**config.mk**
```make
export PLATFORM = ihp-sg13g2
export DESIGN_NAME = pattern_sequencer
export DESIGN_NICKNAME = d
export VERILOG_FILES = /design/src/rtl/pattern_pkg.sv /design/src/rtl/tick_gen.sv /design/src/rtl/pattern_sequencer.sv
export SDC_FILE = /design/constraint.sdc
export NUM_CORES = 1
export LEC_CHECK = 0
export BUFFER_PORTS_ARGS = -buffer_cell sg13g2_buf_2
export CAP_MARGIN = 10
export CORE_AREA = 18 18 388 391
export CTS_CLUSTER_SIZE = 6
export DETAILED_ROUTE_END_ITERATION = 8
export DIE_AREA = 0 0 406 409
export GPL_TIMING_DRIVEN = 0
export PLACE_DENSITY_LB_ADDON = 0.25
export REMOVE_ABC_BUFFERS = 1
export SYNTH_ARGS = -nofsm -noshare
export SYNTH_HDL_FRONTEND = slang
export SYNTH_SLANG_ARGS = --single-unit
```
**constraint.sdc**
```tcl
create_clock -name clk -period 2.13 [get_ports clk]
set_input_delay 0.3195 -clock clk [delete_from_list [all_inputs] [get_ports clk]]
set_output_delay 0.3195 -clock clk [all_outputs]
set_load 0.05 [all_outputs]
```
**src/rtl/pattern_pkg.sv**
```systemverilog
// Shared types and entry-layout helpers for the LED pattern sequencer.
// An entry is packed as {last, level[N_CH-1:0], dur[DUR_W-1:0]}.
package pattern_pkg;

  typedef enum logic {
    IDLE = 1'b0,
    RUN  = 1'b1
  } state_t;

  // 0.25 s per tick at 50 MHz
  localparam int QUARTER_TICKS = 12_500_000;
  localparam int DUR_LSB       = 0;

  function automatic int level_lsb(input int dur_w);
    return dur_w;
  endfunction

  function automatic int last_pos(input int n_ch, input int dur_w);
    return n_ch + dur_w;
  endfunction

  function automatic int entry_width(input int n_ch, input int dur_w);
    return n_ch + dur_w + 1;
  endfunction

endpackage

```
**src/rtl/tick_gen.sv**
```systemverilog
// Prescaler: one-cycle tick every TICK_DIV enabled cycles; clear restarts the count.
module tick_gen #(
  parameter int TICK_DIV = 4
) (
  input  logic clk,
  input  logic rst,
  input  logic clear,
  input  logic enable,
  output logic tick
);

  localparam int CW = (TICK_DIV > 1) ? $clog2(TICK_DIV) : 1;

  logic [CW-1:0] cnt_r;

  assign tick = enable && (cnt_r == CW'(TICK_DIV - 1));

  // Prescaler count, restarted by clear and wrapped on each tick
  always_ff @(posedge clk) begin
    if (rst) begin
      cnt_r <= {CW{1'b0}};
    end else if (clear) begin
      cnt_r <= {CW{1'b0}};
    end else if (enable) begin
      cnt_r <= tick ? {CW{1'b0}} : cnt_r + CW'(1);
    end else begin
      cnt_r <= cnt_r;
    end
  end

endmodule

```
**src/rtl/pattern_sequencer.sv**
```systemverilog
// Plays steps from a writable pattern memory onto N_CH LED channels,
// one-shot or looping, with a start/stop/busy/done handshake.
module pattern_sequencer
  import pattern_pkg::*;
#(
  parameter int TICK_DIV = QUARTER_TICKS,
  parameter int N_CH     = 4,
  parameter int DEPTH    = 32,
  parameter int DUR_W    = 8
) (
  input  logic                     clk,
  input  logic                     rst,
  input  logic                     wr_en,
  input  logic [$clog2(DEPTH)-1:0] wr_addr,
  input  logic [N_CH+DUR_W:0]      wr_data,
  input  logic                     start,
  input  logic                     stop,
  input  logic                     loop,
  output logic [N_CH-1:0]          led,
  output logic                     busy,
  output logic                     done,
  output logic [$clog2(DEPTH)-1:0] step_idx
);

  localparam int AW       = $clog2(DEPTH);
  localparam int EW       = entry_width(N_CH, DUR_W);
  localparam int LVL_LSB  = level_lsb(DUR_W);
  localparam int LAST_POS = last_pos(N_CH, DUR_W);

  logic [EW-1:0]    mem_r [DEPTH];
  state_t           state_r;
  logic             loop_r;
  logic             final_r;
  logic [DUR_W-1:0] dcnt_r;

  logic             tick_s;
  logic             step_end_s;
  logic             clear_s;
  logic [AW-1:0]    nidx_s;
  logic [EW-1:0]    nent_s;
  logic [DUR_W-1:0] ndur_s;
  logic             nfinal_s;

  tick_gen #(.TICK_DIV(TICK_DIV)) u_tick (
    .clk    (clk),
    .rst    (rst),
    .clear  (clear_s),
    .enable (state_r == RUN),
    .tick   (tick_s)
  );

  // Pattern memory write port; contents survive reset
  always_ff @(posedge clk) begin
    if (wr_en) begin
      mem_r[wr_addr] <= wr_data;
    end
  end

  // Next-step selection and entry decode, read at the moment a step is entered
  always_comb begin
    step_end_s = (state_r == RUN) && tick_s && (dcnt_r == DUR_W'(1));
    clear_s    = (state_r != RUN) || step_end_s;
    if ((state_r == RUN) && !final_r) begin
      nidx_s = step_idx + AW'(1);
    end else begin
      nidx_s = {AW{1'b0}};
    end
    nent_s = mem_r[nidx_s];
    if (nent_s[DUR_LSB +: DUR_W] == {DUR_W{1'b0}}) begin
      ndur_s = DUR_W'(1);
    end else begin
      ndur_s = nent_s[DUR_LSB +: DUR_W];
    end
    nfinal_s = nent_s[LAST_POS] || (nidx_s == AW'(DEPTH - 1));
  end

  // Playback FSM with registered outputs; stop outranks a step end
  always_ff @(posedge clk) begin
    if (rst) begin
      state_r  <= IDLE;
      led      <= {N_CH{1'b0}};
      busy     <= 1'b0;
      done     <= 1'b0;
      step_idx <= {AW{1'b0}};
      loop_r   <= 1'b0;
      final_r  <= 1'b0;
      dcnt_r   <= {DUR_W{1'b0}};
    end else begin
      done <= 1'b0;
      case (state_r)
        IDLE: begin
          if (start && !stop) begin
            state_r  <= RUN;
            loop_r   <= loop;
            busy     <= 1'b1;
            step_idx <= nidx_s;
            led      <= nent_s[LVL_LSB +: N_CH];
            dcnt_r   <= ndur_s;
            final_r  <= nfinal_s;
          end
        end
        RUN: begin
          if (stop) begin
            state_r  <= IDLE;
            led      <= {N_CH{1'b0}};
            busy     <= 1'b0;
            step_idx <= {AW{1'b0}};
          end else if (step_end_s && final_r && !loop_r) begin
            state_r  <= IDLE;
            led      <= {N_CH{1'b0}};
            busy     <= 1'b0;
            done     <= 1'b1;
            step_idx <= {AW{1'b0}};
          end else if (step_end_s) begin
            step_idx <= nidx_s;
            led      <= nent_s[LVL_LSB +: N_CH];
            dcnt_r   <= ndur_s;
            final_r  <= nfinal_s;
          end else if (tick_s) begin
            dcnt_r <= dcnt_r - DUR_W'(1);
          end
        end
        default: begin
          state_r <= IDLE;
          led     <= {N_CH{1'b0}};
          busy    <= 1'b0;
        end
      endcase
    end
  end

endmodule

```
==> results.yml, run 1 <==
pwr:
  p_per_area_mw_per_mm2: 494
  leakage_nw: 5640
  peakVddDrop_v: 0.00945
clock_network:
  root_buffer: "buf_16"
  cts_buffers: 94
  clk_path_buf_depth: 3
  tritoncts: "built"
  htree_levels: 4
  cts.clk_slew.worst_paths_ns: 0.02
  cts_sinks: 461
  insertion_delay_ns: 0.35
worst_setup_path:
  crit_path_max_fanout: 8
  worstReg2RegStart: "step_idx[0]"
  crit_end: "dcnt_r[0]"
  worstSetupEndpointType: "register"
  crit_arrival_ns: 2.58
  crit_start: "step_idx[0]"
  startpoint_type: "register"
  path_class: "reg2reg"
  reg2reg_to: "dcnt_r[0]"
  cp.required_ns: 2.35
  reg2reg_depth: 20
  reg2reg_slack_ns: -0.24
layout:
  fin_nets: 2791
  area_growth_pct: 25.1
  drive_gt1_share_pct: 11.4
  diodes: 0
  final_cells: 2769
  fill_cells: 8289
timing:
  finalHoldViolations: 0
  rsz0062_at_grt: "yes"
  fmax_ghz: 0.423
  slew-limit-headroom_pct: 77.6
  tightestPinTransition_ns: 0.562
  setup_ws_ns: -0.236
  finalCritPeriodShare_pct: 111
  whs_ns: 0.178
  period_minus_slack_ns: 2.37
  drv_fanout: 1
  report.final.setup_viol: 12
  finalMaxSlewViolations: 0
  clock_skew_ns: 0.0115
synth:
  ys_warn_count: 1
  syn_inst: 2054
  avgSynthCellArea_sq_um: 20.5
  synth_area_sq_mm: 0.0420
  synth_seq_cells: 461
  yosysUniqueCellTypes: 39
  synthFlopType: "dfrbpq_1"
  ys_seq_area_share_pct: 53.7
detailed_routing:
  drt_iter0_drc: 981
  drt_wl_total_mm: 114
  drt-wirelength-per-cell_um: 41.3
  first_pass_iters: 5
  final_antenna_net_count: 0
  vias: 17410
  vias_per_cell: 6.29
  drc: 0
global_route:
  antenna_found_initial: 0
  busiest_layer: "Metal2"
  metal2_usage_pct: 20.6
  metal4_usage_pct: 0.678
  grt.metal3_usage_pct: 15.1
  grt_pass1_wl_mm: 161
  grt_pass1_vias: 18009
  grt_max_degree: 17
  track_usage_pct: 8.94
  grt-ovfl-total: 0
die:
  fp.coreArea_sq_mm: 0.137
  rows: 98
  tap_cells: 0
  die_area_sq_mm: 0.166
  ios: 35
  die_y_um: 409
  start_util_pct: 30.7
  die_w_um: 406
placed_design:
  dp_hpwl_mm: 85.8
  numPlacedInstances: 2583
  port-buffer-count: 34
  finalWeightedCongestion: 0.453
outcome:
  status: "finished with violations"
  violations: "fanout limit, setup timing"
worst_hold_path:
  hold_path_class: "in2reg"
  hp-start: "loop"
job:
  drv_cap: 0
[final cells by class]
class                      instances  area [sq um]  area share, %
clock inverter                     1          5.44         0.0104
multi-input combinational       1319         17300           32.9
clock buffer                      97          4400           8.37
tie                              461          3350           6.36
inverter                          40           261          0.497
timing repair buffer             390          4650           8.84
sequential                       461         22600           43.0
[power by group]
part / internal [mW] / total, mW / switching (mW)
logic: 1.17 / 2.10 / 0.926
clock network: 6.60 / 9.65 / 3.04
registers: 13.7 / 14.3 / 0.515
total: 21.5 / 26.0 / 4.48
[how the worst min path moves through the flow]
stage	slack (ns)	endpoint	cells after the start
3_5_place_dp	0.29	led[0]	2
6_report	0.18	loop_r	3
5_1_grt	0.11	loop_r	3
3_3_place_gp	0.28	led[2]	2
4_1_cts	0.13	loop_r	3
2_1_floorplan	0.27	u_tick.cnt_r[0]	1
[per-layer routing]
metal | routed length (um) | up-vias | part of all wire [%]
Metal1 | - | 8608 | -
Metal2 | 56100 | 8271 | 49
Metal3 | 53500 | 525 | 47
Metal4 | 4830 | 6 | 4.2
Metal5 | 67 | - | 0.059
[sequential cells by signal, indices dropped and copies added (netlist names)]
signal,cells
busy,1
u_tick.cnt_r,24
loop_r,1
state_r,1
led,4
mem_r,415
step_idx,5
done,1
final_r,1
dcnt_r,8
[worst max-delay path, cell delays in order (launching register included)]
cell and delay (ns):
dfrbpq_2 0.20, buf_8 0.09, buf_8 0.08, buf_8 0.09, buf_8 0.09, buf_8 0.09, buf_8 0.09, inv_4 0.04
buf_8 0.09, buf_8 0.09, nand2_2 0.05, buf_8 0.10, buf_8 0.09, o21ai_1 0.04, a221oi_1 0.09, nor4_2 0.31
a221oi_1 0.11, buf_2 0.14, nor4_2 0.17, nand4_1 0.16, nand2b_2 0.05
[layout by cell type, fill, tap and decap left out, drive strengths merged]
cell,netlist,layout
and3,7,7
inv,40,41
nand4,11,11
a22oi,29,29
nand3b,14,14
nor2,135,135
mux4,24,24
tiehi,1,461
nor4,21,21
o21ai,135,135
or3,12,12
nor2b,22,22
nand2b,41,41
or4,2,2
nand3,49,49
a21oi,76,76
or2,12,12
a21o,6,6
and2,26,26
a221oi,44,44
nor3,64,64
and4,3,3
buf,233,487
xor2,16,16
xnor2,15,15
mux2,459,459
dfrbpq,461,461
nand2,96,96
[synth_stat cells (16+ instances only)]
master,instances,area share [%]
dfrbpq_1,461,54
mux2_1,459,20
buf_1,154,2.7
o21ai_1,135,2.9
nor2_1,134,2.3
nand2_1,96,1.7
a21oi_1,76,1.6
nor3_1,62,1.3
buf_2,52,1.1
nand3_1,49,1.1
a221oi_1,44,1.5
nand2b_1,40,0.86
inv_1,38,0.49
a22oi_1,29,0.75
and2_1,26,0.56
mux4_1,24,2.2
nor2b_1,20,0.43
nor4_1,19,0.49
buf_4,18,0.62
xor2_1,16,0.55
[kinds of logic after synthesis]
logic type | count (synthesis) | share of synthesized area [%]
xor+xnor | 31 | 1.07
simple gates | 515 | 10.7
other cells | 1 | 0.0173
compound gates | 290 | 7.00
flops | 461 | 53.7
buf+inv | 273 | 5.44
mux | 483 | 22.0
[stage by stage]
| step | area [sq um] | setup slack (ns) | total power [mW] | setup TNS (ns) | utilization (%) |
|---|---|---|---|---|---|
| after floorplan | 43300 | -3.93 | 15.6 | -52.03 | - |
| after global placement | 43600 | -8.92 | 16.1 | -149.95 | 31.9 |
| after detailed placement | 45600 | -2.40 | 16.3 | -32.93 | 33.3 |
| after CTS | 52200 | -0.205 | 26.0 | -1.37 | 38.1 |
| after global routing | 52600 | -0.367 | 26.7 | -3.32 | 38.4 |
| final | 52600 | -0.236 | 26.0 | -1.70 | 38.4 |
[what timing repair did]
action                     4_1_cts  5_1_grt
setup buffers                   72       22
pin swaps                       48       36
hold buffers                     0        0
resized for setup              268       31
hold endpoints to repair         0        0
setup endpoints to repair       18       19
No activity file was read; power rests on OpenSTA's default activity.
==> run 2: changes to the inputs <==
--- a/config.mk
+++ b/config.mk
@@ -12,7 +12,7 @@
 export DETAILED_ROUTE_END_ITERATION = 8
 export DIE_AREA = 0 0 406 409
 export GPL_TIMING_DRIVEN = 0
-export PLACE_DENSITY_LB_ADDON = 0.25
+export PLACE_DENSITY = 0.53
 export REMOVE_ABC_BUFFERS = 1
 export SYNTH_ARGS = -nofsm -noshare
 export SYNTH_HDL_FRONTEND = slang
==> run 2 against run 1 <==
The flow still finishes with violations (fanout limit, setup timing). Clock skew increased by 0.052 ns. Cell count increased by 0.18%. Routed wire length fell by 0.12%. Critical path type unchanged. Flip-flop and latch count stayed put. Die area unchanged. Sequential share of layout area increased by 0.24 points. Largest cell class unchanged. Critical path depth fell by 7. First-iteration DRC count is 3.5% higher.
==> results.yml, run 2 (synthesis gave the netlist of run 1 again) <==
layout:
  diodes: 0
  top_register: "mem_r"
  largest_register_ffs: 415
  fin_nets: 2796
  final_cell_mix: "461 x tiehi, 457 x mux2_1, 455 x dfrbpq_1, 228 x buf_1, 135 x o21ai_1"
  drive_gt1_share_pct: 11.4
  final_cells: 2774
  final_common_cell: "tiehi"
  biggestRegsByFlops: "mem_r (415), u_tick.cnt_r (24), dcnt_r (8)"
  area_growth_pct: 24.4
timing:
  slew-limit-headroom_pct: 78.3
  period_minus_slack_ns: 2.24
  drv_fanout: 1
  finalMaxSlewViolations: 0
  finalCritPeriodShare_pct: 105
  fmax_ghz: 0.446
  report.final.setup_viol: 10
  rsz0062_at_grt: "yes"
  tightestPinTransition_ns: 0.544
  setup_ws_ns: -0.113
  clock_skew_ns: 0.0633
  finalHoldViolations: 0
clock_network:
  tritoncts: "built"
  root_buffer: "buf_16"
  insertion_delay_ns: 0.37
  cts_buffers: 94
  cts.clk_slew.worst_paths_ns: 0.02
  htree_levels: 4
  clk_path_buf_depth: 3
  cts_sinks: 461
global_route:
  grt_pass1_wl_mm: 159
  grt-ovfl-total: 0
  grt_max_degree: 17
  grt_pass1_vias: 17897
  track_usage_pct: 8.87
  antenna_found_initial: 0
placed_design:
  port-buffer-count: 34
  numPlacedInstances: 2583
  dp_hpwl_mm: 86.4
  finalWeightedCongestion: 0.452
die:
  rows: 98
  die_y_um: 409
  die_w_um: 406
  die_area_sq_mm: 0.166
  fp.coreArea_sq_mm: 0.137
  tap_cells: 0
  ios: 35
  start_util_pct: 30.7
detailed_routing:
  vias: 17424
  wl_metal4_mm: 4.61
  drt-metal2-wl_mm: 56.4
  drt-wirelength-per-cell_um: 41.2
  final_antenna_net_count: 0
  first_pass_iters: 5
  drt_iter0_drc: 1015
  dr_wl_metal3_mm: 53.1
  highest_layer: "Metal5"
  drt_wl_total_mm: 114
  vias_per_cell: 6.28
  drc: 0
worst_setup_path:
  cp.required_ns: 2.37
  crit_path_max_fanout: 8
  startpoint_type: "register"
  slowest_delay_ns: 0.31
  path_common_cell: "a221oi_1"
  critical_path.cell_chain: "buf_8 -> buf_16 -> buf_16 -> xnor2_1 -> buf_8 -> buf_1 -> buf_4 -> mux2_1 -> nor3_1 -> a221oi_1 -> a221oi_1 -> a221oi_1 -> nor3_1"
  crit_arrival_ns: 2.48
  worstSetupEndpointType: "register"
  critPathSlowestCell: "a221oi_1"
  path_class: "reg2reg"
pwr:
  leakage_nw: 5640
  power_frac_comb_pct: 8.2
  p_sw_mw: 4.49
  power_mw: 26.0
  clock_power_share_pct: 37.0
  netSwitchingFraction_pct: 17.3
  intPower_mw: 21.5
  p_per_area_mw_per_mm2: 497
  seq_power_share_pct: 54.8
  peakVddDrop_v: 0.00888
outcome:
  violations: "fanout limit, setup timing"
  status: "finished with violations"
job:
  drv_cap: 0
worst_hold_path:
  hold_path_class: "in2reg"
run 2: cell count changes in the layout (fill, tap and decap cells not counted), sizes merged:
cell / previous run / this run
dlygate4sd3: 0 / 2
buf: 487 / 490
run 2: power by group through the flow:
| stage | Sequential [mW] | Clock [mW] | Combinational (mW) |
|---|---|---|---|
| detailed placement | 14.3 | 0 | 2.02 |
| global route | 14.4 | 10.0 | 2.32 |
| finish | 14.3 | 9.62 | 2.13 |
| floorplan | 14.1 | 0 | 1.47 |
| global placement | 14.3 | 0 | 1.91 |
| CTS | 14.2 | 9.66 | 2.09 |
run 2: final timing paths:
kind	endpoint	cells after the start	startpoint	slack, ns
worst max-delay path	dcnt_r[7]	13	step_idx[2]	-0.11
worst min-delay path	state_r	3	start	0.16
worst min register to register	mem_r[25][6]	2	mem_r[25][6]	0.30
worst max register to register	dcnt_r[7]	13	step_idx[2]	-0.11
run 2: per-stage QoR:
stage	worst slack (ns)	hold slack (ns)	TNS (ns)	util [%]	instance area [sq um]
2_1_floorplan	-3.93	0.270	-52.03	-	43300
3_3_place_gp	-9.02	0.291	-160.52	31.9	43600
3_5_place_dp	-2.16	0.295	-29.16	33.3	45600
4_1_cts	-0.142	0.137	-0.541	37.8	51700
5_1_grt	-0.266	0.0108	-2.25	38.2	52300
6_report	-0.113	0.162	-0.691	38.2	52300
run 2: layout make-up:
type	instances	area, sq um
fill	8317	84600
inverter	40	243
timing repair buffer	395	4390
sequential	461	22600
multi-input combinational	1319	17300
tie	461	3350
clock inverter	1	5.44
clock buffer	97	4400
run 2: what timing repair did:
action,in CTS,in global routing
pin swaps,51,37
hold endpoints to repair,0,2
setup endpoints to repair,19,15
setup buffers,69,29
hold buffers,0,2
gates resized for setup,238,52
run 2: critical path: cells and delay by family (launching register included):
kind / cells / cell delay, ns
flip-flops: 1 / 0.22
buffers and inverters: 6 / 0.76
AO/OA/AOI/OAI: 3 / 0.59
AND/OR/NAND/NOR: 2 / 0.20
XOR/XNOR: 1 / 0.12
multiplexers: 1 / 0.20
run 2: per-layer routing:
metal | track usage [%] | vias to the layer above
Metal2 | 20.9 | 8304
Metal1 | - | 8612
Metal3 | 14.9 | 497
Metal5 | 0 | -
Metal4 | 0.295 | 11
==> run 3: changes to the inputs <==
--- a/config.mk
+++ b/config.mk
@@ -7,12 +7,12 @@
 export LEC_CHECK = 0
 export BUFFER_PORTS_ARGS = -buffer_cell sg13g2_buf_2
 export CAP_MARGIN = 10
-export CORE_AREA = 18 18 388 391
+export CORE_AREA = 18 18 284 287
 export CTS_CLUSTER_SIZE = 6
 export DETAILED_ROUTE_END_ITERATION = 8
-export DIE_AREA = 0 0 406 409
+export DIE_AREA = 0 0 302 305
 export GPL_TIMING_DRIVEN = 0
-export PLACE_DENSITY = 0.53
+export PLACE_DENSITY = 0.86
 export REMOVE_ABC_BUFFERS = 1
 export SYNTH_ARGS = -nofsm -noshare
 export SYNTH_HDL_FRONTEND = slang
==> run 3 against run 2 <==
The flow still finishes with violations (fanout limit, setup timing). Clock skew fell by 0.052 ns. Die area is 45% lower. Design area down 0.50%. Fmax shrank 8.9%. Sequential power barely moved. Total power grew 0.41%. First-iteration DRC count up 110%. Clock power down 0.7%. Global-route usage grew 6.8 points. Via count is 13% higher. Clock-buffer cell count unchanged. Cell count down 0.83%. Critical endpoint is now led[0]. Highest routed layer unchanged.
==> results.yml, run 3 (synthesis gave the netlist of run 1 again) <==
outcome:
  violations: "fanout limit, setup timing"
  status: "finished with violations"
timing:
  finalMaxSlewViolations: 0
  finalHoldViolations: 0
  clock_skew_ns: 0.0111
  slew-limit-headroom_pct: 80.9
  finalCritPeriodShare_pct: 116
  period_minus_slack_ns: 2.46
  tns_ns: -2.70
  drv_fanout: 1
  fmax_ghz: 0.406
  rsz0062_at_grt: "yes"
  report.final.setup_viol: 13
  setup_ws_ns: -0.332
  tightestPinTransition_ns: 0.478
pwr:
  p_per_area_mw_per_mm2: 502
  netSwitchingFraction_pct: 17.8
  peakVddDrop_v: 0.00586
  clock_power_share_pct: 36.6
  intPower_mw: 21.5
  p_sw_mw: 4.64
  seq_power_share_pct: 54.9
  power_frac_comb_pct: 8.5
  power_mw: 26.1
  leakage_nw: 1620
die:
  ios: 35
  die_y_um: 305
  die_w_um: 302
  rows: 70
  tap_cells: 0
  fp.coreArea_sq_mm: 0.0702
  start_util_pct: 59.8
  die_area_sq_mm: 0.0921
worst_hold_path:
  hold_path_class: "in2reg"
clock_network:
  tritoncts: "built"
  insertion_delay_ns: 0.42
  clk_path_buf_depth: 3
  cts_buffers: 94
  cts.clk_slew.worst_paths_ns: 0.02
  htree_levels: 4
  root_buffer: "buf_8"
  cts_sinks: 461
worst_setup_path:
  critical_path.cell_chain: "buf_8 -> buf_16 -> and2_2 -> xnor2_1 -> buf_4 -> buf_16 -> buf_16 -> buf_16 -> nor2_2 -> buf_2 -> buf_8 -> buf_16 -> buf_16 -> buf_16 -> buf_16 -> o21ai_1 -> o21ai_1 -> mux2_1 -> o21ai_1 -> mux2_1 -> o21ai_1"
  crit_family: "buffers and inverters"
  startpoint_type: "register"
  crit_arrival_ns: 2.75
  path_common_cell: "buf_16"
  cp.required_ns: 2.42
  critPathSlowestCell: "o21ai_1"
  worstSetupEndpointType: "register"
  path_class: "reg2reg"
  slowest_delay_ns: 0.21
  reg2reg_slack_ns: -0.33
  critPathBufInv: 12
  crit_path_max_fanout: 4
global_route:
  grt_max_degree: 17
  grt_pass1_wl_mm: 162
  track_usage_pct: 15.7
  grt_pass1_vias: 18927
  antenna_found_initial: 0
  grt-ovfl-total: 0
layout:
  area_growth_pct: 23.8
  largest_register_ffs: 415
  biggestRegsByFlops: "mem_r (415), u_tick.cnt_r (24), dcnt_r (8)"
  final_cells: 2751
  diodes: 0
  fin_nets: 2773
  drive_gt1_share_pct: 10.4
  final_area_sq_mm: 0.0520
  final_cell_mix: "461 x tiehi, 459 x mux2_1, 455 x dfrbpq_1, 230 x buf_1, 135 x o21ai_1"
  top_register: "mem_r"
  final_util_pct: 74.1
  final_common_cell: "tiehi"
detailed_routing:
  vias_per_cell: 7.17
  vias: 19713
  final_antenna_net_count: 0
  drc: 0
  drt_iter0_drc: 2130
  drt_wl_total_mm: 113
  first_pass_iters: 6
  drt-wirelength-per-cell_um: 41.3
placed_design:
  finalWeightedCongestion: 0.450
  dp_hpwl_mm: 76.6
  numPlacedInstances: 2586
  port-buffer-count: 34
  dpl_cell_area_sq_mm: 0.0456
job:
  drv_cap: 0
==> run 3: per-layer routing <==
| layer | vias to the layer above | wire [um] | track usage, % |
|---|---|---|---|
| Metal1 | 8568 | - | - |
| Metal2 | 9237 | 51000 | 38.2 |
| Metal3 | 1794 | 44400 | 22.1 |
| Metal4 | 114 | 17100 | 4.19 |
| Metal5 | - | 1020 | 0.252 |
==> run 3: metrics by stage <==
step	hold WS [ns]	setup slack [ns]
2_1_floorplan	0.270	-3.93
3_3_place_gp	0.280	-7.88
3_5_place_dp	0.286	-2.30
4_1_cts	0.0722	-0.278
5_1_grt	0.0706	-0.415
6_report	0.113	-0.332
==> run 3: final cells by class <==
| class | instances | area (sq um) |
|---|---|---|
| timing repair buffer | 372 | 4160 |
| clock inverter | 1 | 5.44 |
| inverter | 40 | 240 |
| tie | 461 | 3350 |
| clock buffer | 97 | 4380 |
| fill | 2502 | 18200 |
| multi-input combinational | 1319 | 17300 |
| sequential | 461 | 22600 |
==> run 3: what timing repair did <==
item | CTS | global route
setup endpoints to repair | 17 | 13
resized for setup | 211 | 29
hold buffers | 0 | 0
pin swaps | 38 | 26
setup buffers | 63 | 12
==> run 3: final timing paths <==
kind / from / end / cells after the start
max: step_idx[0] / led[0] / 21
max reg2reg: step_idx[0] / led[0] / 21
min: loop / loop_r / 3
min reg2reg: led[2] / led[2] / 2
==> run 3: power by group through the flow <==
| stage | registers [mW] | clock network, mW | logic (mW) |
|---|---|---|---|
| 6_report | 14.3 | 9.55 | 2.23 |
| 5_1_grt | 14.4 | 9.83 | 2.38 |
| 4_1_cts | 14.3 | 9.45 | 2.09 |
| 3_5_place_dp | 14.3 | 0 | 1.98 |
| 3_3_place_gp | 14.3 | 0 | 1.83 |
| 2_1_floorplan | 14.1 | 0 | 1.47 |
==> run 3: worst min-delay path, delay by kind of cell <==
| family | cells | cell delay, ns |
|---|---|---|
| AOI/OAI and AO/OA | 1 | 0.07 |
| and+or+nand+nor | 1 | 0.03 |
| buffers and inverters | 1 | 0.06 |
